`src/rtl/program_counter_nest.sv`:
```
// program_counter_nest
// Instruction word-address generator for the AP instruction path. It advances
// sequentially through the program, stalls at each cache-refill window
// boundary, jumps to interrupt vectors, and returns through a small LIFO
// return-address stack, so interrupts can nest.
//
// Ports
//   clk, rst        : clock, asynchronous active-high reset
//   ins_inp_valid   : current instruction consumed, request advance
//   ins_cache_rdy   : cache can accept a new address
//   load_times      : number of cache windows loaded so far
//   int_req         : interrupt pulse, jmp_addr_pc sampled with it
//   jmp_addr_pc     : interrupt target byte address
//   ret_req         : return-from-interrupt pulse
//   addr_ins        : registered instruction word address
//   redirect        : one-cycle pulse after a jump or return took effect
//   window_stall    : addr_ins is parked on the current window boundary
//   ins_finish      : program end reached (sticky until reset)
//   stack_level     : current interrupt nesting depth
//   stack_ovf       : sticky, interrupt arrived while the stack was full
//   stack_unf       : sticky, return arrived while the stack was empty
//   retire_cnt      : retired-instruction counter (only with PC_RETIRE_CNT_EN)
//
// Optional build macro: PC_RETIRE_CNT_EN adds the retire_cnt output.
// SP_WIDTH must satisfy 2**SP_WIDTH > RAS_DEPTH.

module program_counter_nest #(
  parameter int ADDR_WIDTH_MEM  = 16,
  parameter int ISA_DEPTH       = 64,
  parameter int TOTAL_ISA_DEPTH = 128,
  parameter int DDR_ADDR_WIDTH  = 28,
  parameter int JMP_SHIFT       = 3,
  parameter int RAS_DEPTH       = 4,
  parameter int SP_WIDTH        = 3
) (
  input  logic                      clk,
  input  logic                      rst,
  input  logic                      ins_inp_valid,
  input  logic                      ins_cache_rdy,
  input  logic [9:0]                load_times,
  input  logic                      int_req,
  input  logic [DDR_ADDR_WIDTH-1:0] jmp_addr_pc,
  input  logic                      ret_req,
  output logic [ADDR_WIDTH_MEM-1:0] addr_ins,
  output logic                      redirect,
  output logic                      window_stall,
  output logic                      ins_finish,
  output logic [SP_WIDTH-1:0]       stack_level,
  output logic                      stack_ovf,
  output logic                      stack_unf
`ifdef PC_RETIRE_CNT_EN
  ,output logic [31:0]              retire_cnt
`endif
);

  localparam int AW = ADDR_WIDTH_MEM;
  // Compare width wide enough for the 26-bit window product, the address and
  // the program length; one spare bit so TOTAL_ISA_DEPTH == 2**AW still fits.
  localparam int CW = (AW > 26 ? AW : 26) + 1;
  // Jump vector is widened first so that a narrow DDR address zero-extends
  // into the word address instead of under-running the slice.
  localparam int JW = (DDR_ADDR_WIDTH > AW + JMP_SHIFT) ? DDR_ADDR_WIDTH : AW + JMP_SHIFT;
  localparam int RAS_SLOTS = 2 ** SP_WIDTH;

  typedef enum logic [1:0] {
    ST_START = 2'd0,
    ST_RUN   = 2'd1,
    ST_HALT  = 2'd2
  } state_t;

  state_t state, state_nxt;

  // ---------------------------------------------------------------------------
  // Address compares
  // ---------------------------------------------------------------------------
  logic [25:0]   win_bound;
  logic [CW-1:0] addr_x, bound_x, total_x;
  logic          at_bound, below_total, at_total;
  logic [AW-1:0] addr_inc;

  assign win_bound   = 26'(load_times) * 26'(ISA_DEPTH);
  assign addr_x      = CW'(addr_ins);
  assign bound_x     = CW'(win_bound);
  assign total_x     = CW'(TOTAL_ISA_DEPTH);
  assign at_bound    = (addr_x == bound_x);
  assign below_total = (addr_x <  total_x);
  assign at_total    = (addr_x == total_x);
  assign addr_inc    = addr_ins + AW'(1);   // wraps modulo 2**AW

  assign window_stall = (state == ST_RUN) && at_bound && below_total;
  assign ins_finish   = (state == ST_HALT);   // HALT is terminal, so sticky

  // ---------------------------------------------------------------------------
  // Jump target: byte address -> word address
  // ---------------------------------------------------------------------------
  logic [JW-1:0] jmp_ext;
  logic [AW-1:0] jmp_target;

  assign jmp_ext    = JW'(jmp_addr_pc) >> JMP_SHIFT;
  assign jmp_target = jmp_ext[AW-1:0];

  // ---------------------------------------------------------------------------
  // Return-address stack. Storage is sized to the full pointer range so any
  // pointer value indexes a real slot; only the low RAS_DEPTH slots are used.
  // ---------------------------------------------------------------------------
  logic [AW-1:0] ras [RAS_SLOTS];
  logic          stack_full, stack_empty;
  logic [SP_WIDTH-1:0] sp_top;

  assign stack_full  = (stack_level == SP_WIDTH'(RAS_DEPTH));
  assign stack_empty = (stack_level == '0);
  assign sp_top      = stack_level - SP_WIDTH'(1);

  // ---------------------------------------------------------------------------
  // Control FSM
  // ---------------------------------------------------------------------------
  logic do_push, do_pop, do_adv, set_ovf, set_unf;

  always_ff @(posedge clk or posedge rst) begin
    if (rst) state <= ST_START;
    else     state <= state_nxt;
  end

  // One action per cycle: int_req > ret_req > advance; losers are dropped.
  always_comb begin
    state_nxt = state;
    do_push   = 1'b0;
    do_pop    = 1'b0;
    do_adv    = 1'b0;
    set_ovf   = 1'b0;
    set_unf   = 1'b0;
    case (state)
      ST_START: state_nxt = ST_RUN;
      ST_RUN: begin
        if (at_total) begin
          // Program end reached: retire into HALT, no further actions.
          state_nxt = ST_HALT;
        end else if (int_req) begin
          if (stack_full) set_ovf = 1'b1;
          else            do_push = 1'b1;
        end else if (ret_req) begin
          if (stack_empty) set_unf = 1'b1;
          else             do_pop  = 1'b1;
        end else if (ins_inp_valid && ins_cache_rdy && below_total && !at_bound) begin
          do_adv = 1'b1;
        end
      end
      ST_HALT: state_nxt = ST_HALT;
      default: state_nxt = ST_START;
    endcase
  end

  // ---------------------------------------------------------------------------
  // Datapath
  // ---------------------------------------------------------------------------
  always_ff @(posedge clk or posedge rst) begin
    if (rst) begin
      addr_ins    <= '0;
      redirect    <= 1'b0;
      stack_level <= '0;
      stack_ovf   <= 1'b0;
      stack_unf   <= 1'b0;
    end else begin
      redirect <= do_push | do_pop;
      if (do_push) begin
        addr_ins    <= jmp_target;
        stack_level <= stack_level + SP_WIDTH'(1);
      end else if (do_pop) begin
        addr_ins    <= ras[sp_top];
        stack_level <= sp_top;
      end else if (do_adv) begin
        addr_ins    <= addr_inc;
      end
      if (set_ovf) stack_ovf <= 1'b1;
      if (set_unf) stack_unf <= 1'b1;
    end
  end

  // Stack contents are don't-care after reset, so no reset on the storage.
  always_ff @(posedge clk) begin
    if (do_push) ras[stack_level] <= addr_inc;
  end

`ifdef PC_RETIRE_CNT_EN
  // Counts sequential retirements and completed returns; free-running wrap.
  always_ff @(posedge clk or posedge rst) begin
    if (rst)                  retire_cnt <= '0;
    else if (do_adv | do_pop) retire_cnt <= retire_cnt + 32'd1;
  end
`endif

endmodule

```
`config.mk`:
```
export PLATFORM = ihp-sg13g2
export DESIGN_NAME = program_counter_nest
export DESIGN_NICKNAME = d
export VERILOG_FILES = /design/src/rtl/program_counter_nest.sv
export SDC_FILE = /design/constraint.sdc
export NUM_CORES = 1
export LEC_CHECK = 0
export BUFFER_PORTS_ARGS = -buffer_cell sg13g2_buf_2
export CAP_MARGIN = 20
export CORE_MARGIN = 20
export CORE_UTILIZATION = 35
export DETAILED_ROUTE_END_ITERATION = 12
export GPL_ROUTABILITY_DRIVEN = 0
export MAX_ROUTING_LAYER = Metal4
export SLEW_MARGIN = 20
export SYNTH_ARGS = -nofsm -noshare
export SYNTH_HDL_FRONTEND = slang
export SYNTH_SLANG_ARGS = --single-unit
```
`constraint.sdc`:
```
create_clock -name clk -period 1.85 [get_ports clk]
set_clock_uncertainty 0.2 [all_clocks]
set_input_delay 0.185 -clock clk [delete_from_list [all_inputs] [get_ports clk]]
set_output_delay 0.185 -clock clk [all_outputs]
set_load 0.02 [all_outputs]
```
==> out/results.ini, run 1 <==
[cts]
clock-sinks = 133
max-clock-path-buffers = 3
path_clk_slew_ps = 30
worstSkewPairLatency_ps = 370
cts_tree = done
cts-buffers-inserted = 49
cts.htree.levels = 5
root_buffer = sg13g2_buf_8

[power_and_ir_drop]
p_sw_share_pct = 27.57
peakVddDrop_v = 0.01846
p_sw_mw = 3.828
post-layout-total-power_mw = 13.88
cellLeakagePower_nw = 1223
comb_power_share_pct = 30.3
part_of_the_total_power_dissipated_in_sequential_elements_pct = 43.6
power.density_cell_area_mw_per_mm2 = 883.0
cell_internal_pwr_mw = 10.05
share_clk_of_total_power_pct = 26.1

[finish]
final_cell_count_no_fill = 966
post_route_cells_drive_above_1_share_pct = 16.25
layout.cells.most_common = sg13g2_dfrbpq_1
nNetsFinal = 1007
num_antenna_cells = 0
mostFrequentLayoutCells = sg13g2_dfrbpq_1, sg13g2_tiehi, sg13g2_nand2_1, sg13g2_o21ai_1, sg13g2_buf_2
finalInstanceArea_mm2 = 0.01572
growth_of_design_area_from_synthesis_to_finish_pct = 31.24
layout.filler_cells = 1935
finalCoreUtilization_pct = 46.89

[run_status]
violations_in_the_final_reports = max-fanout violations
status = finished, violations left

[floorplan]
tap-cell-count = 0
die_h_um = 225.0
rows = 48
initial_core_util_pct = 35.73
die_x_um = 225.0
core_mm2 = 0.03353
design.portCount = 68
dieArea_mm2 = 0.05063

[timing]
rsz0062_at_grt = yes
slew_viol_final = 0
worst_pin_slew_ps = 458.9
setup-tns-final_ps = 0
timing.max_slew.rel_slack_pct = 81.70
final_min_period_over_clock_period_pct = 96.59
drv_fanout = 1
setup_violations_final = 0
max_clock_freq_mhz = 559.7
hold_viol = 0
finalWorstPathRequiredPeriod_ps = 1787

[logic_synthesis]
synth_seq_cells = 133
synth_seq_area_share_pct = 54.39
syn_area_per_cell_um2 = 17.91
main_synth_ff_type = sg13g2_dfrbpq_1
synth-warning-count = 2
ys_types = 37
synth_area_mm2 = 0.01198
postSynthCellCount = 669

[critical_path]
crit_path_start_kind = flop
timing.critical_path.to_type = output pin
worst-path-max-fanout = 6
worstPathRequired_ps = 1460
timing.setup.critical_path_class = flop to output pin
critical_path_at_ps = 1400

[drt]
post_detailed_routing_wire_length_um = 24290
routed_via_density = 5.818
drt-pass1-iter-count = 4
wl_per_cell_um = 25.15
residual_drc_count = 0
drt_first_iter_violations = 264
detailroute.via_count = 5620
antenna_left = 0

[place]
post_dp_cell_area_mm2 = 0.01369
placed_cell_count = 881
numPortBuffers = 55
dpl.hpwl_um = 18150

[grt]
grt_util_all_layers_pct = 8.908
number_of_global_route_vias_before_repair = 5784
residual_overflow_from_global_routing = 0
grt_max_degree = 17
first_pass_grt_wire_length_um = 38040
grt_antenna_before_repair = 0

[worst_hold_path]
hold_path_class = input pin to asynchronous set/reset pin

[run]
drv.max_cap_violation_count = 0

critical path, cell delays in order (launching register included):
cell and delay [ps]:
sg13g2_dfrbpq_1 170, sg13g2_buf_2 110, sg13g2_xor2_1 110, sg13g2_nor4_1 200
sg13g2_nand4_1 140, sg13g2_buf_2 120, sg13g2_nor2_1 60, sg13g2_buf_2 110
synthesized netlist by cell type, types with 9 or more instances:
master,n,area (um2)
sg13g2_a21o_1,9,114.3
sg13g2_a21oi_1,25,226.8
sg13g2_a221oi_1,14,203.2
sg13g2_a22oi_1,21,227.8
sg13g2_buf_1,33,239.5
sg13g2_buf_2,22,199.6
sg13g2_dfrbpq_1,133,6516
sg13g2_inv_1,20,108.9
sg13g2_mux2_1,19,344.7
sg13g2_mux4_1,14,533.4
sg13g2_nand2_1,109,791.1
sg13g2_nand3_1,12,108.9
sg13g2_nor2_1,38,275.8
sg13g2_nor2b_1,17,154.2
sg13g2_o21ai_1,108,979.8
sg13g2_xnor2_1,16,232.2
sg13g2_xor2_1,11,159.7
stage by stage:
step / hold WS (ps) / worst slack, ps
floorplan: 52.33 / 93.88
global placement: 71.37 / -72.55
detailed placement: 75.15 / -66.49
CTS: 39.86 / 6.014
global route: 47.84 / -20.58
finish: 30.37 / 63.17
layer usage:
layer	routed length, um	global-route usage [%]	share of wire, %	vias up
Metal5	0	-	0	-
Metal4	466	0.05177	1.9	0
Metal3	10910	10.51	45	100
Metal2	12910	15.70	53	2591
Metal1	-	-	-	2929
state kept, by name, summed over array words and instances (netlist names):
signal and count:
stack_level 3, state 2, stack_unf 1, redirect 1, stack_ovf 1, addr_ins 16, ras 109
power groups by stage:
stage,sequential [mW],clock [mW],combinational [mW]
global route,6.14,3.80,4.68
CTS,6.05,3.65,4.11
global placement,6.06,0,3.99
detailed placement,6.08,0,4.06
floorplan,6.11,0,2.62
finish,6.05,3.62,4.21
repair_timing:
item	4_1_cts	5_1_grt
hold buffers	17	0
endpoints found under the setup margin	16	81
gates resized for setup	3	12
endpoints found under the hold margin	17	0
setup buffers	0	15
pin swaps	0	9
final timing paths:
path / slack, ps / startpoint / cells after the start / to
hold reg to reg: 80 / stack_ovf / 1 / stack_ovf
setup reg to reg: 80 / addr_ins[1] / 10 / ras[5][14]
setup / recovery: 60 / addr_ins[13] / 7 / window_stall
min in group clk: 80 / stack_ovf / 1 / stack_ovf
max in group asynchronous: 1150 / rst / 3 / addr_ins[9]
hold / removal: 30 / rst / 2 / stack_level[2]
kinds of logic after synthesis:
family	count (synthesis)	synth area share (%)
muxes	33	7.330
buffers and inverters	79	5.165
other	1	0.06058
AOI/OAI and AO/OA	180	14.99
xor gates and xnor gates	27	3.271
DFF	133	54.39
and+or+nand+nor	216	14.80
layout make-up:
cell class,count,area [um2],area share [%]
Inverter,21,127.0,0.8078
Sequential cell,133,6516,41.44
Clock inverter,5,27.22,0.1731
Multi-Input combinational cell,456,4864,30.94
Tie cell,109,791.1,5.031
Timing Repair Buffer,193,1894,12.05
Clock buffer,49,1504,9.566
No activity file was read; power rests on OpenSTA's default activity.
==> run 2, diff against run 1 <==
--- a/config.mk
+++ b/config.mk
@@ -7,11 +7,13 @@
 export LEC_CHECK = 0
 export BUFFER_PORTS_ARGS = -buffer_cell sg13g2_buf_2
 export CAP_MARGIN = 20
-export CORE_MARGIN = 20
-export CORE_UTILIZATION = 35
+export CORE_MARGIN = 18
+export CORE_UTILIZATION = 50
 export DETAILED_ROUTE_END_ITERATION = 12
 export GPL_ROUTABILITY_DRIVEN = 0
+export HOLD_SLACK_MARGIN = 0.03
 export MAX_ROUTING_LAYER = Metal4
+export PLACE_DENSITY = 0.72
 export SLEW_MARGIN = 20
 export SYNTH_ARGS = -nofsm -noshare
 export SYNTH_HDL_FRONTEND = slang
==> run 2 against run 1 <==
  * Core utilization is 21 points higher
  * Clock power about the same
  * First-iteration DRC count increased by 30%
  * The flow still finishes with violations (max-fanout violations)
  * Critical path type unchanged
==> out/results.ini, run 2 (synthesis results as in run 1) <==
[run_status]
status = finished, violations left
violations_in_the_final_reports = max-fanout violations

[timing]
worst_pin_slew_ps = 472.5  ; +13.66 ps
drv_fanout = 1  ; unchanged
setup_violations_final = 0  ; unchanged
hold_viol = 0  ; unchanged
final.hold.worst_slack_ps = 49.54  ; +19.17 ps
timing.max_slew.rel_slack_pct = 81.15  ; -0.54 points
rsz0062_at_grt = yes
slew_viol_final = 0  ; unchanged
final_min_period_over_clock_period_pct = 96.52  ; about the same
max_clock_freq_mhz = 560.0  ; about the same
finalWorstPathRequiredPeriod_ps = 1786  ; -1.230 ps
setup-tns-final_ps = 0  ; unchanged

[drt]
detailroute.via_count = 5809  ; +3.4%
residual_drc_count = 0  ; unchanged
post_detailed_routing_wire_length_um = 25100  ; +3.3%
antenna_left = 0  ; unchanged
drt-pass1-iter-count = 5  ; +1
routed_via_density = 5.970  ; +2.6%
wl_per_cell_um = 25.79  ; +2.6%
drt_first_iter_violations = 344  ; +30%

[power_and_ir_drop]
post-layout-total-power_mw = 14.04  ; +1.1%
power.density_cell_area_mw_per_mm2 = 888.8  ; +0.66%
comb_power_share_pct = 30.9  ; +0.6 points
p_sw_share_pct = 28.03  ; +0.46 points
p_sw_mw = 3.934  ; +2.8%
cellLeakagePower_nw = 603.5  ; -51%
peakVddDrop_v = 0.009764  ; -47%
share_clk_of_total_power_pct = 25.9  ; -0.2 points
part_of_the_total_power_dissipated_in_sequential_elements_pct = 43.2  ; -0.4 points
cell_internal_pwr_mw = 10.10  ; +0.47%

[cts]
root_buffer = sg13g2_buf_8
cts_tree = done
clock-sinks = 133  ; unchanged
path_clk_slew_ps = 20  ; about the same
cts.htree.levels = 5  ; unchanged
max-clock-path-buffers = 3  ; unchanged
worstSkewPairLatency_ps = 370  ; about the same
cts-buffers-inserted = 49  ; unchanged

[grt]
residual_overflow_from_global_routing = 0  ; unchanged
grt_max_degree = 17  ; unchanged
grt_antenna_before_repair = 0  ; unchanged
number_of_global_route_vias_before_repair = 5919  ; +2.3%
grt_util_all_layers_pct = 12.82  ; +3.9 points
first_pass_grt_wire_length_um = 39090  ; +2.7%

[finish]
regMostFlops = ras
layout.cells.most_common = sg13g2_dfrbpq_1
mostFrequentLayoutCells = sg13g2_dfrbpq_1, sg13g2_tiehi, sg13g2_nand2_1, sg13g2_o21ai_1, sg13g2_buf_1
finalCoreUtilization_pct = 67.79  ; +21 points
num_antenna_cells = 0  ; unchanged
post_route_cells_drive_above_1_share_pct = 15.83  ; -0.43 points
finalInstanceArea_mm2 = 0.01579  ; +0.44%
top_regs = ras: 109 flops, addr_ins: 16 flops, stack_level: 3 flops
largest_reg_flops = 109  ; unchanged
nNetsFinal = 1014  ; +0.70%
growth_of_design_area_from_synthesis_to_finish_pct = 31.82
layout.filler_cells = 1005  ; -48%

[run]
drv.max_cap_violation_count = 0  ; unchanged

[floorplan]
die_x_um = 190.8  ; -15%
die_h_um = 190.8  ; -15%
dieArea_mm2 = 0.03640  ; -28%
initial_core_util_pct = 51.43  ; +16 points
rows = 40  ; -17%
design.portCount = 68  ; unchanged
core_mm2 = 0.02330  ; -31%
tap-cell-count = 0  ; unchanged

[worst_hold_path]
worstHoldPathCells = 5
hold_path_class = input pin to flop
hp-start = ret_req

[place]
post_dp_cell_area_mm2 = 0.01371  ; +0.16%
numPortBuffers = 55  ; unchanged
dpl.hpwl_um = 18250  ; +0.57%

[critical_path]
worst-path-stages = 7  ; unchanged
crit_path_start_kind = flop
reg2regPathDepth = 9  ; -1
timing.setup.critical_path_class = flop to output pin
crit_path_start = addr_ins[14]
worstPathRequired_ps = 1460  ; about the same
cpMostUsedCell = sg13g2_buf_2
critical_path_at_ps = 1400  ; about the same
crit_path_max_incr_delay_ps = 190  ; about the same
timing.critical_path.to_type = output pin
cp_cell_instances = buf_2 > xor2_1 > nor4_2 > nand4_1 > buf_2 > nor2_1 > buf_2
worst_r2r_startpoint = addr_ins[7]
crit_path_top_delay_cell = sg13g2_dfrbpq_1
timing.critical_path.max_delay_family = buffers and inverters
worst-path-max-fanout = 5  ; -1
worst-path-buf-inv = 3  ; unchanged

run 2: cell types whose count changed in the layout (fill, tap and decap cells not counted), sizes merged:
cell	before	now
buf	225	231
dlygate4sd3	17	18
run 2: through the flow:
step | setup WS (ps) | instances
4_1_cts | 5.573 | 960
3_5_place_dp | -196.3 | 889
3_3_place_gp | -170.7 | 889
2_1_floorplan | 93.88 | 777
6_report | 64.40 | 973
5_1_grt | -22.94 | 973
run 2: area by class of cell:
type / instances / area [um2] / area share, %
flip-flops and latches: 133 / 6516 / 41.26
multi-input cells: 456 / 4884 / 30.93
repair buffers: 200 / 1943 / 12.30
clock buffers: 49 / 1504 / 9.524
tie cells: 109 / 791.1 / 5.009
inverters: 21 / 127.0 / 0.8042
clock inverters: 5 / 27.22 / 0.1723
run 2: what timing repair did:
action,in CTS,in global routing
endpoints found under the setup margin,17,59
endpoints found under the hold margin,21,0
resized for setup,4,20
setup buffers,0,13
pin swaps,0,8
hold buffers,18,0
run 2: path summary, 6_finish.rpt:
check	to	slack, ps
min	redirect	50
max reg2reg	ras[2][11]	100
min reg2reg	state[0]	80
max in group asynchronous	stack_ovf	840
max	window_stall	60
min in group asynchronous	addr_ins[0]	300
run 2: power by group through the flow:
stage          clock (mW)  combinational (mW)  sequential, mW
2_1_floorplan           0                2.62            6.11
6_report             3.63                4.33            6.07
5_1_grt              3.79                4.76            6.14
3_5_place_dp            0                4.07            6.07
3_3_place_gp            0                3.95            6.02
4_1_cts              3.64                4.13            6.06
run 2: layer usage:
layer	wire [um]	global-route usage [%]	share of wire, %	vias to the layer above
Metal5	0	-	0	-
Metal4	1388	0.7615	5.5	0
Metal3	10730	13.90	43	220
Metal2	12980	23.50	52	2639
Metal1	-	-	-	2950
run 2: worst register-to-register path, stage by stage (launching register included):
cell             delay [ps]
sg13g2_dfrbpq_1         290
sg13g2_nand2b_1         110
sg13g2_nor4_2           170
sg13g2_buf_2            140
sg13g2_a21oi_2          140
sg13g2_nand4_1          130
sg13g2_buf_4            150
sg13g2_buf_2            140
sg13g2_nand2_1           90
sg13g2_o21ai_1           50
==> run 3, diff against run 2 <==
--- a/config.mk
+++ b/config.mk
@@ -13,7 +13,7 @@
 export GPL_ROUTABILITY_DRIVEN = 0
 export HOLD_SLACK_MARGIN = 0.03
 export MAX_ROUTING_LAYER = Metal4
-export PLACE_DENSITY = 0.72
+export PLACE_DENSITY = 0.75
 export SLEW_MARGIN = 20
 export SYNTH_ARGS = -nofsm -noshare
 export SYNTH_HDL_FRONTEND = slang
==> constraint.sdc (replaced) <==
create_clock -name clk -period 1.5 [get_ports clk]
set_clock_uncertainty 0.2 [all_clocks]
set_input_delay 0.15 -clock clk [delete_from_list [all_inputs] [get_ports clk]]
set_output_delay 0.15 -clock clk [all_outputs]
set_load 0.02 [all_outputs]
==> run 3 against run 2 <==
  * The run ends with max-fanout violations, negative setup slack unresolved
  * Via count is 19% higher
  * Sequential power is 27% higher
  * Combinational power is 62% higher
  * Die area stayed put
  * Clock-buffer cell count is 1 higher
  * Critical endpoint unchanged
  * Highest routed layer unchanged
==> out/results.ini, run 3 (synthesis results as in run 1) <==
[run_status]
status = finished, violations left
violations_in_the_final_reports = max-fanout violations, negative setup slack

[grt]
first_pass_grt_wire_length_um = 45170  ; +16%
residual_overflow_from_global_routing = 0  ; unchanged
grt_util_all_layers_pct = 15.05  ; +2.2 points
grt_max_degree = 17  ; unchanged
number_of_global_route_vias_before_repair = 6394  ; +8.0%
grt_antenna_before_repair = 0  ; unchanged

[finish]
finalCoreUtilization_pct = 77.52  ; +9.7 points
num_antenna_cells = 0  ; unchanged
final_cell_count_no_fill = 1036  ; +6.5%
layout.cells.most_common = sg13g2_dfrbpq_1
regMostFlops = ras
post_route_cells_drive_above_1_share_pct = 34.27  ; +18 points
top_regs = ras: 109 flops, addr_ins: 16 flops, stack_level: 3 flops
finalInstanceArea_mm2 = 0.01806  ; +14%
growth_of_design_area_from_synthesis_to_finish_pct = 50.75
layout.filler_cells = 757  ; -25%
mostFrequentLayoutCells = sg13g2_dfrbpq_1, sg13g2_tiehi, sg13g2_o21ai_1
largest_reg_flops = 109  ; unchanged
area.sequential_mm2 = 0.006525  ; +0.14%
multi_input_area_mm2 = 0.005325  ; +9.0%
nNetsFinal = 1076  ; +6.1%

[power_and_ir_drop]
p_sw_mw = 5.867  ; +49%
part_of_the_total_power_dissipated_in_sequential_elements_pct = 40.1  ; -3.1 points
cellLeakagePower_nw = 539.5  ; -11%
peakVddDrop_v = 0.01334  ; +37%
post-layout-total-power_mw = 19.29  ; +37%
power.density_cell_area_mw_per_mm2 = 1068  ; +20%
comb_power_share_pct = 36.4  ; +5.5 points
cell_internal_pwr_mw = 13.42  ; +33%
share_clk_of_total_power_pct = 23.6  ; -2.3 points
p_sw_share_pct = 30.41  ; +2.4 points

[place]
placed_cell_count = 910  ; +2.4%
dpl.hpwl_um = 19310  ; +5.8%
numPortBuffers = 55  ; unchanged
post_dp_cell_area_mm2 = 0.01439  ; +5.0%

[drt]
metal2Wirelength_um = 17700  ; +36%
drt-pass1-iter-count = 5  ; unchanged
antenna_left = 0  ; unchanged
wl_per_cell_um = 32.96  ; +28%
highest-signal-layer = Metal4
routed_via_density = 6.651  ; +11%
post_detailed_routing_wire_length_um = 34150  ; +36%
residual_drc_count = 0  ; unchanged
drt_first_iter_violations = 806  ; +130%
detailroute.wirelength.metal3_um = 12700  ; +18%
wl_metal4_um = 3743  ; +170%
detailroute.via_count = 6890  ; +19%

[critical_path]
reg2regPathDepth = 10  ; +1
timing.critical_path.to_type = output pin
crit_path_start_kind = flop
crit_path_top_delay_cell = sg13g2_and2_2
cp_cell_instances = buf_1 > nor4_1 > and2_2 > buf_1 > nand2_1 > nor2_2 > buf_8
worst_r2r_startpoint = addr_ins[1]
critical_path_at_ps = 1440  ; +40 ps
timing.setup.critical_path_class = flop to output pin
crit_path_start = addr_ins[12]
worst-path-max-fanout = 4  ; -1
worstPathRequired_ps = 1150  ; -310 ps
crit_path_max_incr_delay_ps = 210  ; +20 ps
cpMostUsedCell = sg13g2_buf_1

[floorplan]
initial_core_util_pct = 51.43  ; unchanged
dieArea_mm2 = 0.03640  ; unchanged
core_mm2 = 0.02330  ; unchanged
die_x_um = 190.8  ; unchanged
die_h_um = 190.8  ; unchanged
tap-cell-count = 0  ; unchanged
rows = 40  ; unchanged
design.portCount = 68  ; unchanged

[worst_hold_path]
worstHoldPathCells = 2  ; -3
hold_path_class = flop to flop
hp-start = ras[2][10]

[cts]
cts-buffers-inserted = 49  ; unchanged
max-clock-path-buffers = 3  ; unchanged
root_buffer = sg13g2_buf_8
worstSkewPairLatency_ps = 380  ; about the same
cts_tree = done
cts.htree.levels = 5  ; unchanged
path_clk_slew_ps = 30  ; about the same
clock-sinks = 133  ; unchanged

[timing]
drv_fanout = 1  ; unchanged
slew_viol_final = 0  ; unchanged
worst_pin_slew_ps = 362.1  ; -110.4 ps
final.hold.worst_slack_ps = 83.89  ; +34.35 ps
post-route-worst-setup-slack_ps = -292.2  ; -356.6 ps
hold_viol = 0  ; unchanged
rsz0062_at_grt = yes
final_min_period_over_clock_period_pct = 119.5
setup_violations_final = 130  ; +130
timing.max_slew.rel_slack_pct = 85.56  ; +4.4 points
finalWorstPathRequiredPeriod_ps = 1792
max_clock_freq_mhz = 558.0

[run]
drv.max_cap_violation_count = 0  ; unchanged

-- run 3: cell count changes in the layout (fill, tap and decap cells not counted), moves of 16 or more --
cell            delta
sg13g2_nor2_1     -16
sg13g2_nand2_1    -85
sg13g2_buf_8      +48
sg13g2_buf_2      +19
sg13g2_buf_1      -19
sg13g2_nor2_2     +16
sg13g2_nand2_2    +85
-- run 3: metal layers --
metal / vias up / global-route usage, %
Metal5: - / -
Metal4: 0 / 0.3193
Metal3: 523 / 15.20
Metal2: 3281 / 29.59
Metal1: 3086 / -
-- run 3: critical path, delay by kind of cell (launching register included) --
| kind | cells | cell delay [ps] |
|---|---|---|
| flops | 1 | 200 |
| simple gates | 4 | 560 |
| buf+inv | 3 | 310 |
-- run 3: repair_timing --
action | 4_1_cts | 5_1_grt
pin swaps | 47 | 33
hold buffers | 19 | 0
endpoints found under the setup margin | 122 | 131
hold endpoints to repair | 21 | 0
setup buffers | 42 | 19
resized for setup | 133 | 94
-- run 3: area by class of cell --
cell class	count	area share, %
Timing Repair Buffer	262	20.79
Tie cell	109	4.380
Inverter	21	0.7032
Clock inverter	5	0.1507
Sequential cell	133	36.13
Multi-Input combinational cell	456	29.49
Clock buffer	50	8.369
-- run 3: worst paths after layout --
check	endpoint	slack, ps
min in group asynchronous	redirect	270
worst min register to register	ras[2][10]	80
worst min-delay path	ras[2][10]	80
max in group asynchronous	addr_ins[14]	490
worst max-delay path	window_stall	-290
worst max register to register	ras[2][15]	-290
-- run 3: power by group through the flow --
stage / Sequential, mW / Clock [mW] / Combinational [mW]
floorplan: 7.55 / 0 / 3.35
global placement: 7.46 / 0 / 5.34
detailed placement: 7.53 / 0 / 5.49
CTS: 7.58 / 4.49 / 6.18
global route: 7.82 / 4.73 / 7.44
finish: 7.73 / 4.55 / 7.01
-- run 3: stage by stage --
step	setup TNS, ps	setup WS (ps)
final	-23380	-292.2
after global routing	-31760	-384.4
after detailed placement	-12940	-220.7
after floorplan	-2691	-150.3
after CTS	-13540	-223.7
after global placement	-5958	-102.2
